File: src/rtl/fios_pkg.sv
// Shared encodings for the 3A FIOS cascade: DSP OPMODEs, operand
// mux selects and the controller state set.
package fios_pkg;

  localparam logic [6:0] OP_ZERO   = 7'b0000000;
  localparam logic [6:0] OP_M      = 7'b0000101;
  localparam logic [6:0] OP_M_C    = 7'b0110101;
  localparam logic [6:0] OP_M_PCIN = 7'b0010101;

  typedef enum logic [1:0] {
    ST_IDLE,
    ST_RUN,
    ST_DRAIN,
    ST_DONE
  } state_e;

  typedef enum logic [1:0] {
    MUXA_AREG = 2'd0,
    MUXA_RES  = 2'd1,
    MUXA_MREG = 2'd2
  } mux_a_e;

  typedef enum logic [1:0] {
    MUXB_B  = 2'd0,
    MUXB_P0 = 2'd1,
    MUXB_P  = 2'd2
  } mux_b_e;

  typedef enum logic [1:0] {
    MUXC_CI   = 2'd0,
    MUXC_RESD = 2'd1
  } mux_c_e;

  typedef struct packed {
    logic       a_reg_en;
    logic       m_reg_en;
    mux_a_e     sel_a;
    mux_b_e     sel_b;
    mux_c_e     sel_c;
    logic       creg_en;
    logic       resd_en;
    logic [6:0] opmode;
  } ctrl_t;

  localparam ctrl_t CTRL_IDLE = '{
    a_reg_en: 1'b0,
    m_reg_en: 1'b0,
    sel_a:    MUXA_AREG,
    sel_b:    MUXB_B,
    sel_c:    MUXC_CI,
    creg_en:  1'b0,
    resd_en:  1'b0,
    opmode:   OP_ZERO
  };

endpackage

File: src/rtl/fios_phase_cnt.sv
// Outer-iteration / phase counter pair for the FIOS sequencer.
// Exposes next-cycle values so the owner can register its decode.
module fios_phase_cnt #(
  parameter int S = 16,
  parameter int P = 9
) (
  input  logic                 clock_i,
  input  logic                 reset_i,
  input  logic                 en,
  output logic [$clog2(S)-1:0] i_nxt,
  output logic [$clog2(P)-1:0] c_nxt,
  output logic                 last_iter,
  output logic                 last_phase
);

  localparam int IW = $clog2(S);
  localparam int CW = $clog2(P);

  logic [IW-1:0] i_q;
  logic [CW-1:0] c_q;

  assign last_iter  = (i_q == IW'(S - 1));
  assign last_phase = (c_q == CW'(P - 1));

  always_comb begin
    i_nxt = i_q;
    c_nxt = c_q;
    if (en) begin
      if (last_phase) begin
        c_nxt = '0;
        i_nxt = last_iter ? '0 : i_q + IW'(1);
      end else begin
        c_nxt = c_q + CW'(1);
      end
    end
  end

  always_ff @(posedge clock_i) begin
    if (reset_i) begin
      i_q <= '0;
      c_q <= '0;
    end else begin
      i_q <= i_nxt;
      c_q <= c_nxt;
    end
  end

endmodule

File: src/rtl/fios_ctrl_casc_3a.sv
// Control sequencer for the head PE of a cascaded 3A FIOS chain.
// Outputs are decoded from next-cycle state and registered.
module fios_ctrl_casc_3a
  import fios_pkg::*;
#(
  parameter int S      = 16,
  parameter int NUM_PE = S,
  parameter int ABREG  = 1,
  parameter int MREG   = 1
) (
  input  logic                 clock_i,
  input  logic                 reset_i,
  input  logic                 start_i,
  output logic                 busy_o,
  output logic                 done_o,
  output logic [$clog2(S)-1:0] a_word_idx_o,
  output logic                 a_reg_en_o,
  output logic                 m_reg_en_o,
  output logic [1:0]           mux_A_sel_o,
  output logic [1:0]           mux_B_sel_o,
  output logic [1:0]           mux_C_sel_o,
  output logic                 CREG_en_o,
  output logic                 RES_delay_en_o,
  output logic [6:0]           OPMODE_o
);

  localparam int L     = 1 + ABREG + MREG;
  localparam int P     = 2 * L + 3;
  localparam int DRAIN = L + NUM_PE;
  localparam int IW    = $clog2(S);
  localparam int CW    = $clog2(P);
  localparam int DW    = $clog2(DRAIN + 1);

  localparam logic [CW-1:0] PH_AREG = CW'(0);
  localparam logic [CW-1:0] PH_AB   = CW'(1);
  localparam logic [CW-1:0] PH_M    = CW'(1 + L);
  localparam logic [CW-1:0] PH_MCAP = CW'(1 + 2 * L);
  localparam logic [CW-1:0] PH_MP   = CW'(2 + 2 * L);

  state_e        st_q, st_nxt;
  logic [DW-1:0] d_q, d_nxt;
  logic          cnt_en;
  logic          last_iter, last_phase;
  logic [IW-1:0] i_nxt;
  logic [CW-1:0] c_nxt;

  ctrl_t         ctl_q, ctl_nxt;
  logic [IW-1:0] idx_q, idx_nxt;
  logic          busy_q, busy_nxt;
  logic          done_q, done_nxt;

  fios_phase_cnt #(
    .S(S),
    .P(P)
  ) u_cnt (
    .clock_i    (clock_i),
    .reset_i    (reset_i),
    .en         (cnt_en),
    .i_nxt      (i_nxt),
    .c_nxt      (c_nxt),
    .last_iter  (last_iter),
    .last_phase (last_phase)
  );

  always_comb begin
    st_nxt = st_q;
    d_nxt  = d_q;
    cnt_en = 1'b0;
    unique case (st_q)
      ST_IDLE: begin
        if (start_i) st_nxt = ST_RUN;
      end
      ST_RUN: begin
        cnt_en = 1'b1;
        if (last_iter && last_phase) begin
          st_nxt = ST_DRAIN;
          d_nxt  = '0;
        end
      end
      ST_DRAIN: begin
        d_nxt = d_q + DW'(1);
        if (d_q == DW'(DRAIN - 1)) st_nxt = ST_DONE;
      end
      ST_DONE: st_nxt = ST_IDLE;
      default: st_nxt = ST_IDLE;
    endcase
  end

  // The a*b0 issue of the first iteration has no partial sum to add.
  always_comb begin
    ctl_nxt  = CTRL_IDLE;
    idx_nxt  = '0;
    busy_nxt = (st_nxt == ST_RUN) || (st_nxt == ST_DRAIN);
    done_nxt = (st_nxt == ST_DONE);
    if (st_nxt == ST_RUN) begin
      idx_nxt = i_nxt;
      unique case (1'b1)
        (c_nxt == PH_AREG): ctl_nxt.a_reg_en = 1'b1;
        (c_nxt == PH_AB): begin
          ctl_nxt.sel_a   = MUXA_AREG;
          ctl_nxt.sel_b   = MUXB_B;
          ctl_nxt.sel_c   = MUXC_RESD;
          ctl_nxt.creg_en = 1'b1;
          ctl_nxt.opmode  = (i_nxt == '0) ? OP_M : OP_M_C;
        end
        (c_nxt == PH_M): begin
          ctl_nxt.sel_a  = MUXA_RES;
          ctl_nxt.sel_b  = MUXB_P0;
          ctl_nxt.opmode = OP_M;
        end
        (c_nxt == PH_MCAP): ctl_nxt.m_reg_en = 1'b1;
        (c_nxt == PH_MP): begin
          ctl_nxt.sel_a   = MUXA_MREG;
          ctl_nxt.sel_b   = MUXB_P;
          ctl_nxt.sel_c   = MUXC_RESD;
          ctl_nxt.opmode  = OP_M_C;
          ctl_nxt.creg_en = 1'b1;
          ctl_nxt.resd_en = 1'b1;
        end
        default: ;
      endcase
    end
  end

  always_ff @(posedge clock_i) begin
    if (reset_i) begin
      st_q   <= ST_IDLE;
      d_q    <= '0;
      ctl_q  <= CTRL_IDLE;
      idx_q  <= '0;
      busy_q <= 1'b0;
      done_q <= 1'b0;
    end else begin
      st_q   <= st_nxt;
      d_q    <= d_nxt;
      ctl_q  <= ctl_nxt;
      idx_q  <= idx_nxt;
      busy_q <= busy_nxt;
      done_q <= done_nxt;
    end
  end

  assign busy_o         = busy_q;
  assign done_o         = done_q;
  assign a_word_idx_o   = idx_q;
  assign a_reg_en_o     = ctl_q.a_reg_en;
  assign m_reg_en_o     = ctl_q.m_reg_en;
  assign mux_A_sel_o    = ctl_q.sel_a;
  assign mux_B_sel_o    = ctl_q.sel_b;
  assign mux_C_sel_o    = ctl_q.sel_c;
  assign CREG_en_o      = ctl_q.creg_en;
  assign RES_delay_en_o = ctl_q.resd_en;
  assign OPMODE_o       = ctl_q.opmode;

endmodule

File: config.mk
export PLATFORM = asap7
export DESIGN_NAME = fios_ctrl_casc_3a
export DESIGN_NICKNAME = d
export VERILOG_FILES = /design/src/rtl/fios_pkg.sv /design/src/rtl/fios_phase_cnt.sv /design/src/rtl/fios_ctrl_casc_3a.sv
export SDC_FILE = /design/constraint.sdc
export NUM_CORES = 1
export LEC_CHECK = 0
export BUFFER_PORTS_ARGS = -buffer_cell BUFx2_ASAP7_75t_R
export CAP_MARGIN = 20
export CORE_MARGIN = 1
export CORE_UTILIZATION = 45
export CORNER = WC
export CTS_CLUSTER_DIAMETER = 20
export CTS_CLUSTER_SIZE = 24
export DETAILED_ROUTE_END_ITERATION = 6
export PLACE_DENSITY = 0.7
export SLEW_MARGIN = 20
export SYNTH_ARGS = -nofsm -noshare
export SYNTH_HDL_FRONTEND = slang
export SYNTH_HIERARCHICAL = 1
export SYNTH_MINIMUM_KEEP_SIZE = 0
export SYNTH_SLANG_ARGS = --single-unit
File: constraint.sdc
# times in ps, capacitances in fF
create_clock -name clock_i -period 482 [get_ports clock_i]
set_input_delay 24.1 -clock clock_i [delete_from_list [all_inputs] [get_ports clock_i]]
set_output_delay 24.1 -clock clock_i [all_outputs]
set_load 2 [all_outputs]
==> impl_metrics.toml <==
[cells_and_area]
fillers = 227
drive_gt1_share_pct = 38.4
stdcell_area_um2 = 23.4
finalNetCount = 187
antenna_cells = 0
area.growth.synth_to_final_pct = 14.5
regArea_um2 = 8.46
multi_input_area_um2 = 9.13

[synth]
seq_area_frac_synth_pct = 41.4
synthArstFlopShare_pct = 0
yosysWarnings = 33
synth_commonest_cells = "30 x INVx1, 29 x DFFHQNx1, 12 x AND2x2, 12 x AND3x1, 11 x BUFx2"
yosysTopAreaCellShare_pct = 41.4
ys.flop_type = "DFFHQNx1"
synth.distinct_cells = 29
yosysMostFrequentCell = "INVx1"
synth_cells = 164
ys_seq_elements = 29
syn_area_per_cell_um2 = 0.125
synth_area_leaders = "DFFHQNx1 41%, INVx1 6.4%, AND2x2 5.1%, AND3x1 5.1%, NOR2x1 4.3%"
syn_area_um2 = 20.4
yosysTopAreaCell = "DFFHQNx1"

[worst_setup_path]
r2r_start = "st_q[0]"
required_ps = 553
reg2reg_to = "OPMODE_o[4]"
reg2reg_setup_slack_ps = 18
crit_fanout = 6
cp.arrival_ps = 536
critical_path.endpoint_type = "flip-flop"
crit_end = "OPMODE_o[4]"
worst_setup_path_start_kind = "flip-flop"
worstSetupPathType = "flip-flop to flip-flop"
reg2reg_depth = 9
critical_path.startpoint = "st_q[0]"

[timing]
rsz0062_at_grt = "no"
fmax_mhz = 2150
setup_tns_ps = 0
slew_viol_final = 0
timing.hold.ws_ps = 14.7
finalHoldViolations = 0
worst_pin_slew_ps = 102
finClkSkew_ps = 6.56
finalCritPeriodShare_pct = 96.4
setup_violations = 0
fin_crit_ps = 464
relSlewSlack_pct = 68.0

[routing]
first_iter_violations = 34
m2_length_um = 116
vias = 1309
drc = 0
wl_m4_um = 27
drtAntennaViolNets = 0
vias_per_cell = 5.62
wl_per_cell_um = 1.27
drt_wl_total_um = 295
wl_m3_um = 139
first_pass_iters = 2

[place]
io_buffers = 21
postPlaceCellArea_um2 = 22.5
dpl.hpwl_um = 233
gp_congestion = 0.496

[die]
core_um2 = 43.4
fp.dieW_um = 8.74
dieArea_um2 = 76.3
rows = 24
io_pins = 26
dieHeight_um = 8.74
start_util_pct = 47.1

[run_status]
status = "finished, final reports clean"

[clock_tree]
cts_max_level = 2
hold_buffers = 1
cts_repair_resize_count = 0
cts_buffer_depth = 2
clock_latency_ps = 73
clk_pin_slew_ps = 39
cts.sinks = 29
postCtsSetupRepairBufs = 0
cts_tree = "done"
root_buffer = "BUFx2"
numCtsBuffers = 5

[global_route]
grt_first_pass_wirelength_um = 497
overflow = 0
grt_max_degree = 14
first_global_vias = 1212
grt_use_total_pct = 5.07

[run]
cap_viol_max_count = 0

[power_and_ir_drop]
ir_worst_vdd_uv = 1030
p_leak_uw = 0.310
p_per_area_nw_per_um2 = 4720

[worst_hold_path]
min_path_type = "primary input to flip-flop"
==> flip-flops by register name, indices dropped and copies added, names as in the netlist <==
name and flops:
done_o 1, d_q 5, u_cnt/i_q 4, mux_A_sel_o 2
CREG_en_o 1, st_q 2, a_reg_en_o 1, OPMODE_o 2
busy_o 1, m_reg_en_o 1, RES_delay_en_o 1, u_cnt/c_q 4
a_word_idx_o 4
==> worst max-delay path: stages, from the launching register on <==
cell      delay (ps)
DFFHQNx1         101
INVx4             18
AND2x4            35
AND3x1            46
AND5x1            63
XNOR2x2           61
OR4x1             56
AND3x1            27
AO21x1            32
AND3x1            25
==> placed cells by master (no fill, tap or decap), drive strengths merged, types with 3 or more instances in the layout <==
| cell type | Yosys | routed |
|---|---|---|
| OAI21 | 3 | 3 |
| OR4 | 4 | 4 |
| AND2 | 13 | 13 |
| AO21 | 4 | 4 |
| INV | 32 | 32 |
| OR2 | 3 | 3 |
| NAND2 | 3 | 3 |
| OA21 | 3 | 3 |
| AND4 | 9 | 9 |
| XNOR2 | 4 | 4 |
| NOR2 | 10 | 10 |
| TIELO | 1 | 4 |
| OR3 | 6 | 6 |
| DFFHQN | 29 | 29 |
| AO32 | 3 | 3 |
| BUF | 15 | 33 |
| AND5 | 3 | 3 |
| AND3 | 12 | 12 |
| XOR2 | 4 | 4 |
==> per-stage QoR <==
stage                     worst slack (ps)  std cells  util, %  total power (uW)
after floorplan                       3.10        167        -              70.6
after global placement                24.8        224     51.8              71.1
after detailed placement              21.4        224     51.8              71.2
after CTS                             15.9        233     53.9               111
after global routing                  8.53        233     53.9               113
final                                 17.6        233     53.9               110
==> worst min path at each step <==
stage | start | depth (start not counted) | slack (ps) | endpoint
2_1_floorplan | reset_i | 2 | 34 | u_cnt/c_q[1]
3_3_place_gp | reset_i | 2 | 76 | st_q[1]
3_5_place_dp | reset_i | 2 | 77 | st_q[1]
4_1_cts | reset_i | 3 | 14 | st_q[1]
5_1_grt | start_i | 3 | 13 | busy_o
6_report | reset_i | 3 | 15 | st_q[1]
==> per-layer routing <==
metal | up-vias | track usage (%) | part of all wire [%]
M6 | 0 | 0 | 0
M5 | 0 | 2.19 | 4.1
M4 | 16 | 2.79 | 9.2
M2 | 675 | 10.2 | 39
M3 | 63 | 9.74 | 47
M7 | - | 0 | 0
M1 | 555 | - | -
==> report_power, final <==
part           switching, uW  internal, uW
clock network           18.1          23.3
registers              0.868          57.0
logic                   5.95          4.86
total                   24.9          85.2
==> cells by family after synthesis <==
logic type / Yosys count / share of synthesized area, %
compound gates: 15 / 7.78
xor+xnor: 8 / 6.28
buf+inv: 47 / 14.1
flops: 29 / 41.4
other cells: 1 / 0.214
simple gates: 64 / 30.3
==> cell type report <==
cell class	instances	share of cell area [%]
clock buffer	8	3.62
inverter	32	6.67
multi-input combinational	87	39.0
sequential	29	36.2
tap	48	5.99
tie	4	0.748
timing repair buffer	25	7.79
Note: power is estimated with default switching activity, not from simulation.
